**src/rtl/ps2_line_assembler.sv**
```systemverilog
// PS/2 set-2 scan codes to ASCII, editing a 32-character line and committing it on Enter.
// Define PS2_SHIFT_EN for lowercase letters with shift-key case and symbol handling.
module ps2_line_assembler #(
    parameter int unsigned LINE_CHARS = 32
) (
    input  logic         clock,
    input  logic         resetn,
    input  logic [7:0]   scan_code,
    input  logic         scan_valid,
    output logic [255:0] edit_content,
    output logic [5:0]   edit_len,
    output logic [255:0] line_content,
    output logic         line_ready
);

    localparam logic [5:0] MaxLen = 6'(LINE_CHARS);

    typedef enum logic [1:0] {StNorm, StBrk, StExt, StExtBrk} state_e;

    state_e         state_q, state_d;
    logic [255:0]   edit_q, edit_d;
    logic [5:0]     len_q, len_d;
    logic [255:0]   line_q, line_d;
    logic           ready_q, ready_d;
    logic [7:0]     ascii;
    logic           do_commit;
    logic [5:0]     bs_idx;
    logic [4:0]     wr_pos, bs_pos;

    // Returns uppercase/base ASCII, or 0x00 for an unmapped code.
    function automatic logic [7:0] key_base(input logic [7:0] code);
        unique case (code)
            8'h1C: key_base = "A";  8'h32: key_base = "B";  8'h21: key_base = "C";
            8'h23: key_base = "D";  8'h24: key_base = "E";  8'h2B: key_base = "F";
            8'h34: key_base = "G";  8'h33: key_base = "H";  8'h43: key_base = "I";
            8'h3B: key_base = "J";  8'h42: key_base = "K";  8'h4B: key_base = "L";
            8'h3A: key_base = "M";  8'h31: key_base = "N";  8'h44: key_base = "O";
            8'h4D: key_base = "P";  8'h15: key_base = "Q";  8'h2D: key_base = "R";
            8'h1B: key_base = "S";  8'h2C: key_base = "T";  8'h3C: key_base = "U";
            8'h2A: key_base = "V";  8'h1D: key_base = "W";  8'h22: key_base = "X";
            8'h35: key_base = "Y";  8'h1A: key_base = "Z";
            8'h45: key_base = "0";  8'h16: key_base = "1";  8'h1E: key_base = "2";
            8'h26: key_base = "3";  8'h25: key_base = "4";  8'h2E: key_base = "5";
            8'h36: key_base = "6";  8'h3D: key_base = "7";  8'h3E: key_base = "8";
            8'h46: key_base = "9";
            8'h29: key_base = " ";  8'h41: key_base = ",";  8'h49: key_base = ".";
            8'h4E: key_base = "-";  8'h4A: key_base = "/";
            default: key_base = 8'h00;
        endcase
    endfunction

`ifdef PS2_SHIFT_EN
    logic shift_l_q, shift_l_d, shift_r_q, shift_r_d;

    function automatic logic [7:0] key_shifted(input logic [7:0] b);
        unique case (b)
            "1": key_shifted = "!";  "2": key_shifted = "@";  "3": key_shifted = "#";
            "4": key_shifted = "$";  "5": key_shifted = "%";  "6": key_shifted = "^";
            "7": key_shifted = "&";  "8": key_shifted = "*";  "9": key_shifted = "(";
            "0": key_shifted = ")";  ",": key_shifted = "<";  ".": key_shifted = ">";
            "-": key_shifted = "_";  "/": key_shifted = "?";
            default: key_shifted = b;
        endcase
    endfunction

    always_comb begin
        ascii = key_base(scan_code);
        if (ascii >= "A" && ascii <= "Z") begin
            if (!(shift_l_q || shift_r_q)) ascii = ascii | 8'h20;
        end else if (shift_l_q || shift_r_q) begin
            ascii = key_shifted(ascii);
        end
    end
`else
    always_comb ascii = key_base(scan_code);
`endif

    assign wr_pos = 5'd31 - len_q[4:0];
    assign bs_idx = len_q - 6'd1;
    assign bs_pos = 5'd31 - bs_idx[4:0];

    always_comb begin
        state_d   = state_q;
        edit_d    = edit_q;
        len_d     = len_q;
        line_d    = line_q;
        ready_d   = 1'b0;
        do_commit = 1'b0;
`ifdef PS2_SHIFT_EN
        shift_l_d = shift_l_q;
        shift_r_d = shift_r_q;
`endif
        if (scan_valid) begin
            unique case (state_q)
                StNorm: begin
                    if (scan_code == 8'hF0) begin
                        state_d = StBrk;
                    end else if (scan_code == 8'hE0) begin
                        state_d = StExt;
                    end else if (scan_code == 8'h5A) begin
                        do_commit = 1'b1;
                    end else if (scan_code == 8'h66) begin
                        if (len_q != 6'd0) begin
                            len_d = bs_idx;
                            edit_d[{bs_pos, 3'b000} +: 8] = 8'h00;
                        end
`ifdef PS2_SHIFT_EN
                    end else if (scan_code == 8'h12) begin
                        shift_l_d = 1'b1;
                    end else if (scan_code == 8'h59) begin
                        shift_r_d = 1'b1;
`endif
                    end else if (ascii != 8'h00 && len_q < MaxLen) begin
                        edit_d[{wr_pos, 3'b000} +: 8] = ascii;
                        len_d = len_q + 6'd1;
                    end
                end
                StBrk: begin
`ifdef PS2_SHIFT_EN
                    if (scan_code == 8'h12) shift_l_d = 1'b0;
                    if (scan_code == 8'h59) shift_r_d = 1'b0;
`endif
                    state_d = StNorm;
                end
                StExt: begin
                    if (scan_code == 8'hF0) begin
                        state_d = StExtBrk;
                    end else begin
                        do_commit = (scan_code == 8'h5A);
                        state_d   = StNorm;
                    end
                end
                StExtBrk: state_d = StNorm;
                default:  state_d = StNorm;
            endcase
        end
        if (do_commit) begin
            line_d  = edit_q;
            ready_d = 1'b1;
            edit_d  = '0;
            len_d   = '0;
        end
    end

    always_ff @(posedge clock or negedge resetn) begin
        if (!resetn) begin
            state_q   <= StNorm;
            edit_q    <= '0;
            len_q     <= '0;
            line_q    <= '0;
            ready_q   <= 1'b0;
`ifdef PS2_SHIFT_EN
            shift_l_q <= 1'b0;
            shift_r_q <= 1'b0;
`endif
        end else begin
            state_q   <= state_d;
            edit_q    <= edit_d;
            len_q     <= len_d;
            line_q    <= line_d;
            ready_q   <= ready_d;
`ifdef PS2_SHIFT_EN
            shift_l_q <= shift_l_d;
            shift_r_q <= shift_r_d;
`endif
        end
    end

    assign edit_content = edit_q;
    assign edit_len     = len_q;
    assign line_content = line_q;
    assign line_ready   = ready_q;

endmodule
```
**config.mk**
```make
export PLATFORM = ihp-sg13g2
export DESIGN_NAME = ps2_line_assembler
export DESIGN_NICKNAME = d
export VERILOG_FILES = /design/src/rtl/ps2_line_assembler.sv
export SDC_FILE = /design/constraint.sdc
export NUM_CORES = 1
export LEC_CHECK = 0
export ABC_AREA = 1
export BUFFER_PORTS_ARGS = -buffer_cell sg13g2_buf_2
export CAP_MARGIN = 10
export CORE_AREA = 24 24 275 328
export CTS_CLUSTER_DIAMETER = 100
export DETAILED_ROUTE_END_ITERATION = 6
export DIE_AREA = 0 0 299 352
export PLACE_DENSITY = 0.82
export SETUP_SLACK_MARGIN = 0.4
export SLEW_MARGIN = 20
export SYNTH_ARGS = -nofsm -noshare
export SYNTH_HDL_FRONTEND = slang
export SYNTH_SLANG_ARGS = --single-unit
```
**constraint.sdc**
```tcl
create_clock -name clock -period 2.4 [get_ports clock]
set_clock_uncertainty 0.05 [all_clocks]
set_input_delay 0.48 -clock clock [delete_from_list [all_inputs] [get_ports clock]]
set_output_delay 0.48 -clock clock [all_outputs]
set_load 0.02 [all_outputs]
```
==> results.md, run 1 <==
- DP Worst Slack: -25.2 ps
- First-pass GRT wire length: 158000 um
- Switch share: 21.4%
- Worst setup path class: primary input to flip-flop
- Hpwl dp: 87400 um
- Initial Util: 55.0%
- Final worst setup slack: 411 ps
- Failing checks: max-fanout violations
- Pins over their slew limit: 0
- Flop pwr share: 51.3%
- Max-fanout violation count: 1
- Crit path top cell by count: nand2_2
- Slowest CP cell: buf_1
- Non-filler cells, final: 3004
- Status: finished with violations
- Largest net degree at the start of global routing: 17
- Power Dens Cells: 413 mW/mm^2
- Final setup fails: 0
- CP startpoint kind: primary input
- Mapped Area: 0.0412 mm^2
- Vias in the first global route: 19500
- Worst-case clock buffer depth: 3
- Vias per inst: 6.61
- Maximum clock frequency: 503 MHz
- Post-Synthesis Cells: 2301
- Layout cell share with drive strength beyond 1: 27.1%
- Die width: 299 um
- Logic gate share of total power: 12.9%
- Grt ovf: 0
- P_leak: 1980 nW
- Crit Path Max Fanout: 8
- Routed Antenna Nets: 0
- Hold slack: 261 ps
- 1st-pass router iterations: 5
- CP cell instances: buf_2 -> buf_2 -> nand2_1 -> nand2_2 -> nand2_2 -> nand2_2 -> nand2_2 -> nand2_2 -> nand2_2 -> nand2_2 -> nand2_2 -> nor2_1 -> inv_2 -> buf_1 -> nor4_1 -> nand2_2 -> nand2_1
- ANT cells: 0
- Total power: 20.5 mW
- Crit path time final: 1990 ps
- Rows: 79
- Internal power: 16.1 mW
- Endpoint class of the critical path: flip-flop
- Core footprint: 0.0748 mm^2
- Max H-tree Level: 4
- Final period util: 82.9%
- Headroom to the max-slew limit: 87.8%
- Mapped Avg Cell Area: 17.9 um^2
- Clk sinks: 457
- Yosys warns: 1
- Num CTS Buffers: 75
- Mean routed wirelength per cell: 36.9 um
- Well Taps: 0
- Die Footprint: 0.105 mm^2
- Max stage delay on crit path: 200 ps
- Hold Violations, Final: 0
- Vias: 19900
- Die Height: 352 um
- Area growth from synthesis to layout: 20.5%
- Multi-input logic area: 0.0149 mm^2
- DRC viols: 0
- Worst Path Required: 2550 ps
- Synthesis-stage register bit count: 457
- Worst path buffer plus inverter count: 4
- RSZ-0062 raised after global routing: yes
- CTS tree: built
- Clock transition at the registers of the reported paths: 20 ps
- Delay-heaviest family, CP: simple AND/OR/NAND/NOR gates
- Worst min path class: flip-flop to flip-flop
- Worst slew pin tran: 305 ps
- Initial DRC Count: 1391
- Clk Latency, worst-skew pair: 320 ps
- Routed Wire Length: 111000 um
- Utilization after layout: 66.3%
- Storage element area: 0.0224 mm^2
- Clock power share: 35.8%
- Netlist cell types: 32
- Placed Cells incl. Taps: 2843
- VDD IR-drop max: 8930 uV
- Data arrival, critical path: 2140 ps
- IO buf count: 465
- Sw Pwr: 4.39 mW
- Clk root buf: buf_16
- Top Ports: 530
- Max_cap viols: 0
- Fillers: 3343
- Final GP Congestion: 0.657
- Initial antenna violation count: 0
- Fin nets: 3009
- Overall Global Routing Usage: 13.3%
- Sequential-to-total area share from yosys stat: 54.4%
## worst paths after layout
path	end	depth (start not counted)	start	slack, ps
min in group asynchronous	line_content[28]	1	resetn	400
min	edit_content[185]	2	edit_content[185]	260
min reg2reg	edit_content[185]	2	edit_content[185]	260
max reg2reg	edit_content[50]	17	edit_len[1]	430
max in group asynchronous	line_content[177]	4	resetn	1160
max	edit_content[21]	17	scan_code[0]	410
## state kept, by name (all words and copies together) (netlist names)
name / flops
line_content: 224
edit_content: 224
line_ready: 1
state_q: 2
edit_len: 6
## logic make-up after synthesis
kind of cell              synth area share, %
buffers and inverters                    9.53
DFF                                      54.4
and+or+nand+nor                          24.4
muxes                                    9.88
xor gates and xnor gates                0.106
AOI/OAI and AO/OA                        1.69
other                                  0.0176
## layer usage
metal,share of wire (%),routed length (um),vias up,global-route usage [%]
Metal1,-,-,9302,-
Metal2,46,51500,9443,31.2
Metal3,46,51100,1077,21.7
Metal4,7.1,7920,43,1.28
Metal5,0.32,360,-,0.0131
## synth_stat cells
| library cell | number | area share (%) |
|---|---|---|
| nand2_1 | 579 | 10 |
| dfrbpq_1 | 457 | 54 |
| mux2_1 | 224 | 9.9 |
| buf_1 | 149 | 2.6 |
| nand4_1 | 109 | 2.9 |
| nor2_1 | 108 | 1.9 |
| nor3_1 | 88 | 1.9 |
| nand2_2 | 86 | 2.3 |
| nand3_1 | 86 | 1.9 |
| buf_2 | 69 | 1.5 |
| nor4_1 | 69 | 1.8 |
| buf_4 | 68 | 2.4 |
| a22oi_1 | 33 | 0.87 |
| buf_8 | 33 | 1.9 |
| inv_1 | 33 | 0.44 |
| nor2b_2 | 26 | 0.80 |
| o21ai_1 | 18 | 0.40 |
| a21oi_1 | 15 | 0.33 |
| nor2_2 | 11 | 0.29 |
| inv_2 | 9 | 0.16 |
| inv_4 | 7 | 0.19 |
| nand2b_1 | 4 | 0.088 |
| nor2b_1 | 3 | 0.066 |
| nor3_2 | 3 | 0.12 |
| xnor2_1 | 3 | 0.11 |
| a21o_1 | 2 | 0.062 |
| buf_16 | 2 | 0.22 |
| inv_8 | 2 | 0.088 |
| nand3b_1 | 2 | 0.062 |
| a21oi_2 | 1 | 0.035 |
| and2_1 | 1 | 0.022 |
| tielo | 1 | 0.018 |
## what timing repair did
item                                    CTS  global route
pin swaps                                14            23
endpoints found under the setup margin  132           243
resized for setup                         6            59
hold buffers                              0             0
gates cloned                              0             0
setup buffers                            20            58
## per-stage QoR
stage / TNS, ps / area, um^2
floorplan: 0 / 41600
global placement: 0 / 44800
detailed placement: -62.7 / 44800
CTS: 0 / 48800
global route: 0 / 49600
finish: 0 / 49600
## layout make-up
cell class / count / area share (%)
flip-flops and latches: 457 / 45.2
multi-input cells: 1471 / 30.1
repair buffers: 878 / 15.5
clock buffers: 82 / 7.50
tie cells: 64 / 0.937
inverters: 51 / 0.728
clock inverters: 1 / 0.0146
## worst reg2reg max path, delay by kind of cell (launching register included)
| family | cells | stage delay [ps] |
|---|---|---|
| DFF | 1 | 230 |
| and+or+nand+nor | 8 | 710 |
| buffers and inverters | 9 | 880 |
## cell usage in the layout, fill, tap and decap left out, drive strengths merged, types with 3 or more instances in the layout
cell type,synthesis,routed
inv,51,52
o21ai,18,18
xnor2,3,3
nand4,109,109
nor4,69,69
nand2,665,665
nand3,86,86
nor2,119,119
a21oi,16,16
dfrbpq,457,457
a22oi,33,33
tielo,1,64
nor3,91,91
mux2,224,224
nor2b,29,29
nand2b,4,4
buf,321,960
## power by group through the flow
stage / clock, mW / combinational, mW / sequential [mW]
floorplan: 0 / 1.75 / 10.6
global placement: 0 / 2.26 / 10.6
detailed placement: 0 / 2.34 / 10.6
CTS: 7.32 / 2.36 / 10.5
global route: 7.60 / 2.81 / 10.5
finish: 7.33 / 2.64 / 10.5
(Power assumes the default switching activity.)
==> inputs of run 2 (changes only) <==
Settings changed: ABC_AREA 1 to 0, CORE_AREA 24 24 275 328 to 24 24 264 315, DIE_AREA 0 0 299 352 to 0 0 288 339.
Clock period 2.4 ns to 1.9 ns, I/O delays scaled along.
==> run 2 against run 1 <==
The flow still finishes with violations (max-fanout violations). Synthesized area is 10% lower. Largest cell class unchanged. Flip-flop and latch count is the same. Routed wire length up 4.9%. Combinational power down 46%. Worst hold slack got worse by 40 ps. Critical endpoint is now edit_content[236].
==> results.md, run 2 <==
- ANT cells: 0
- Headroom to the max-slew limit: 87.7%
- Hold_buf cts: 0
- P_leak: 1630 nW
- Clk Latency, worst-skew pair: 310 ps
- Delay-heaviest family, CP: buffers and inverters
- Worst min path class: primary input to flip-flop
- Rows: 76
- Clk root buf: buf_16
- Vias: 19200
- 1st-pass router iterations: 5
- Metal3 routed WL: 47800 um
- Synthesis-stage register bit count: 457
- Worst setup path class: primary input to flip-flop
- Initial DRC Count: 1788
- Pins over their slew limit: 0
- VDD IR-drop max: 5910 uV
- Clock transition at the registers of the reported paths: 20 ps
- Crit Path Max Fanout: 8
- Commonest non-fill, non-tap cell in the layout: buf_2
- Routed Antenna Nets: 0
- Worst path buffer plus inverter count: 6
- Post-synth top area share: 60.6%
- XOR/XNOR Fraction of Synth Area: 0.0393%
- Predominant post-synthesis flop cell: dfrbpq_1
- Die width: 288 um
- Top Ports: 530
- Clk sinks: 457
- Top post-synthesis cells by count: dfrbpq_1 (457), o21ai_1 (306), mux2_1 (234)
- CP cell instances: buf_8 -> nor2b_2 -> and3_1 -> a221oi_1 -> buf_2 -> nor4_2 -> buf_4 -> buf_1 -> nand2_2 -> buf_8 -> buf_1 -> nor3_2 -> a21o_1
- RSZ-0062 raised after global routing: yes
- DR WL Metal4: 11400 um
- Initial antenna violation count: 0
- Overall Global Routing Usage: 13.6%
- Die Height: 339 um
- Hold slack: 221 ps
- Routed Wire Length: 116000 um
- Post-Synthesis Cells: 1802
- IO buf count: 465
- Area growth from synthesis to layout: 40.5%
- Hold Violations, Final: 0
- Synth area leaders: dfrbpq_1 (61%), mux2_1 (11%), o21ai_1 (7.5%), buf_1 (3.5%), a21o_1 (3.4%)
- Final period util: 93.1%
- Most frequent cell after synthesis: dfrbpq_1
- Simple-gate area share of the yosys netlist: 9.98%
- Largest net degree at the start of global routing: 17
- Power Dens Cells: 458 mW/mm^2
- Fin nets: 2781
- Vias in the first global route: 18300
- Failing checks: max-fanout violations
- CTS tree: built
- Most frequent cells in the layout: buf_2 (547), dfrbpq_1 (453), buf_1 (311)
- Die Footprint: 0.0976 mm^2
- Largest area contributor in the netlist: dfrbpq_1
- Mean routed wirelength per cell: 41.9 um
- Largest family of logic cells by synthesized area: compound AO/OA/AOI/OAI gates
- WL Metal2: 57000 um
- Post-synthesis compound-gate area fraction: 12.4%
- Total power: 23.8 mW
- Mux cell area share after synthesis: 11.5%
- Crit path time final: 1770 ps
- Sequential-to-total area share from yosys stat: 60.6%
- Max_cap viols: 0
- DRC viols: 0
- Worst Path Required: 2040 ps
- Maximum clock frequency: 565 MHz
- Endpoint class of the critical path: flip-flop
- Vias per inst: 6.90
- Mapped Avg Cell Area: 20.5 um^2
- Yosys warns: 1
- Num CTS Buffers: 75
- Final GP Congestion: 0.611
- Grt ovf: 0
- Worst-case clock buffer depth: 3
- Netlist cell types: 35
- Max stage delay on crit path: 180 ps
- Data arrival, critical path: 1910 ps
- Worst slew pin tran: 309 ps
- Max-fanout violation count: 1
- Initial Util: 53.6%
- Final setup fails: 0
- Sum Neg Setup Slack: 0 ps
- Well Taps: 0
- Slowest CP cell: buf_4
- CP startpoint kind: primary input
- Status: finished with violations
- Mapped Area: 0.0370 mm^2
- Core footprint: 0.0689 mm^2
- Hpwl dp: 81600 um
- First-pass GRT wire length: 154000 um
- Max H-tree Level: 4
- Layout cell share with drive strength beyond 1: 35.7%
## run 2: area by class of cell
cell class                      instances  area, um^2
Sequential cell                       457       22400
Fill cell                            2384       17000
Multi-Input combinational cell       1095       13200
Timing Repair Buffer                 1062       12100
Clock buffer                           82        3720
Tie cell                               64         464
Inverter                               15        81.6
Clock inverter                          1        5.44
## run 2: through the flow
step	util, %	cell area, um^2	setup slack [ps]	instances
2_1_floorplan	-	38200	-61.0	1865
3_3_place_gp	63.7	43900	-148	2525
3_5_place_dp	63.7	43900	-250	2526
4_1_cts	71.6	49400	290	2690
5_1_grt	75.3	51900	86.2	2776
6_report	75.3	51900	131	2776
## run 2: where the power goes
part / switching (mW) / internal (mW)
Sequential: 0.0278 / 13.1
Clock: 3.02 / 6.26
Combinational: 0.792 / 0.636
## run 2: worst reg2reg max path: stages (launching register included)
cell,delay [ps]
dfrbpq_2,190
nor2b_2,60
and3_1,160
a22oi_1,130
buf_1,100
buf_1,60
buf_2,80
nor3_2,140
nand4_1,150
o21ai_1,190
buf_8,140
mux2_1,170
## run 2: what timing repair did
action                     in CTS  in global routing
pin swaps                      83                113
cloned                          0                  0
setup endpoints to repair     348                348
gates resized for setup       165                243
setup buffers                  81                 86
## run 2: kinds of logic (layout without fill, tap and decap cells)
| family | Yosys count | after routing |
|---|---|---|
| buf+inv | 249 | 1160 |
| compound gates | 457 | 457 |
| simple gates | 403 | 403 |
| other cells | 1 | 64 |
| flops | 457 | 457 |
| mux | 234 | 234 |
| xor+xnor | 1 | 1 |
## run 2: final timing paths
| check | startpoint | end | slack, ps | cells past startpoint |
|---|---|---|---|---|
| min reg2reg | edit_content[107] | edit_content[107] | 260 | 2 |
| min in group asynchronous | resetn | edit_content[235] | 410 | 2 |
| max | scan_code[5] | edit_content[236] | 130 | 13 |
| max in group asynchronous | resetn | edit_content[178] | 640 | 5 |
| max reg2reg | state_q[0] | edit_content[3] | 160 | 11 |
| min | scan_valid | state_q[0] | 220 | 3 |
## run 2: routing by layer
metal	track usage (%)	up-vias	share of wire, %
Metal2	33.7	9315	49
Metal5	0	-	0.095
Metal1	-	8519	-
Metal4	1.93	24	9.8
Metal3	20.4	1305	41
==> inputs of run 3 (changes only) <==
Settings changed: CORE_AREA 24 24 264 315 to 24 24 211 399, DIE_AREA 0 0 288 339 to 0 0 235 423, PLACE_DENSITY 0.82 to 0.81.
==> run 3 against run 2 <==
Cell count decreased by 0.47%. Core utilization decreased by 0.44 points. Total power decreased by 0.62%. Maximum frequency increased by 1.8%. The run still ends with max-fanout violations unresolved.
==> results.md, run 3 (synthesis gave the netlist of run 2 again) <==
- Clock transition at the registers of the reported paths: 20 ps
- Overall Global Routing Usage: 13.9%
- Area growth from synthesis to layout: 40.1%
- Worst R2R End: edit_content[165]
- Maximum clock frequency: 576 MHz
- Hold_sp: line_content[94]
- RSZ-0062 raised after global routing: yes
- CP startpoint kind: primary input
- Commonest non-fill, non-tap cell in the layout: buf_2
- Final GP Congestion: 0.600
- Clk root buf: buf_16
- Headroom to the max-slew limit: 83.0%
- Clk Latency, worst-skew pair: 330 ps
- P_leak: 1630 nW
- Num CTS Buffers: 75
- Fillers: 2512
- Top Ports: 530
- Crit path time final: 1740 ps
- Grt ovf: 0
- CTS tree: built
- Max H-tree Level: 4
- WHS Endpoint: line_content[94]
- Die width: 235 um
- Routed Antenna Nets: 0
- Reg2Reg Depth: 11
- Hold slack: 262 ps
- Endpoint class of the critical path: flip-flop
- Max_cap viols: 0
- 1st-pass router iterations: 5
- Total power: 23.7 mW
- Final period util: 91.4%
- Worst min path class: flip-flop to flip-flop
- FF-to-FF setup slack: 220 ps
- Final setup fails: 0
- First-pass GRT wire length: 154000 um
- Vias: 18800
- Vias per inst: 6.81
- Worst-case clock buffer depth: 3
- Hold Violations, Final: 0
- Pins over their slew limit: 0
- Power Dens Cells: 457 mW/mm^2
- Mean routed wirelength per cell: 39.9 um
- Worst slew pin tran: 428 ps
- Data arrival, critical path: 1890 ps
- VDD IR-drop max: 8430 uV
- Die Footprint: 0.0994 mm^2
- Initial Util: 53.4%
- Initial DRC Count: 1706
- Rows: 98
- Initial antenna violation count: 0
- Layout cell share with drive strength beyond 1: 36.0%
- Core footprint: 0.0692 mm^2
- DRC viols: 0
- Largest net degree at the start of global routing: 17
- Routed Wire Length: 110000 um
- IO buf count: 465
- Crit Path Max Fanout: 6
- Most frequent cells in the layout: buf_2 (554), dfrbpq_1 (451), o21ai_1 (306)
- Vias in the first global route: 18000
- Max-fanout violation count: 1
- Clk sinks: 457
- Status: finished with violations
- Hold_buf cts: 0
- Fin nets: 2768
- Hold Path Stages: 1
- Non-filler cells, final: 2763
- Well Taps: 0
- Worst setup path class: primary input to flip-flop
- Failing checks: max-fanout violations
- Critical R2R Launch: state_q[0]
- ANT cells: 0
- Worst Path Required: 2050 ps
- Placed Cells incl. Taps: 2546
- Hpwl dp: 83000 um
- Die Height: 423 um
==> run 3: cell types whose count changed in the layout (fill, tap and decap cells not counted), sizes merged <==
| cell | delta |
|---|---|
| buf | -13 |
==> run 3: how the worst max path moves through the flow <==
stage / start / slack, ps / end / depth (start not counted)
after floorplan: scan_code[7] / -60 / edit_content[190] / 12
after global placement: scan_code[3] / -190 / edit_content[227] / 12
after detailed placement: scan_code[3] / -240 / edit_content[227] / 12
after CTS: scan_code[6] / 280 / edit_content[105] / 11
after global routing: state_q[0] / 130 / edit_content[181] / 11
final: scan_code[6] / 160 / edit_content[165] / 13
==> run 3: layer usage <==
| layer | vias to the layer above | global-route usage [%] | routed length [um] |
|---|---|---|---|
| Metal4 | 29 | 1.33 | 9610 |
| Metal2 | 9092 | 36.4 | 55700 |
| Metal1 | 8493 | - | - |
| Metal5 | - | 0 | 180 |
| Metal3 | 1204 | 19.8 | 44800 |
==> run 3: repair_timing <==
item | CTS | global route
setup endpoints to repair | 289 | 414
resized for setup | 213 | 155
pin swaps | 109 | 89
setup buffers | 92 | 42
==> run 3: per-stage QoR <==
stage	utilization (%)	setup TNS, ps	instance area [um^2]	setup slack, ps
after floorplan	-	-1590	38200	-61.0
after global placement	64.0	-24470	44200	-194
after detailed placement	64.0	-36360	44200	-235
after CTS	72.8	0	50300	283
after global routing	74.9	0	51800	134
final	74.9	0	51800	163
==> run 3: critical path, cell delays in order <==
cell and delay (ps):
buf_16 50, nor2b_2 140, buf_1 100, and3_1 110, a221oi_1 110, buf_2 120
nor4_2 180, buf_8 140, nand3_1 150, buf_2 150, buf_2 90, nor2_2 60
a21o_1 90
==> run 3: layout make-up <==
class | count | area [um^2] | area share (%)
tie | 64 | 464 | 0.897
sequential | 457 | 22400 | 43.2
timing repair buffer | 1049 | 12000 | 23.2
inverter | 15 | 85.3 | 0.165
clock inverter | 1 | 5.44 | 0.0105
multi-input combinational | 1095 | 13100 | 25.3
clock buffer | 82 | 3720 | 7.18
==> run 3: power breakdown <==
group,switching [mW],internal (mW)
clock network,3.00,6.26
logic,0.731,0.559
registers,0.0321,13.1
total,3.77,19.9
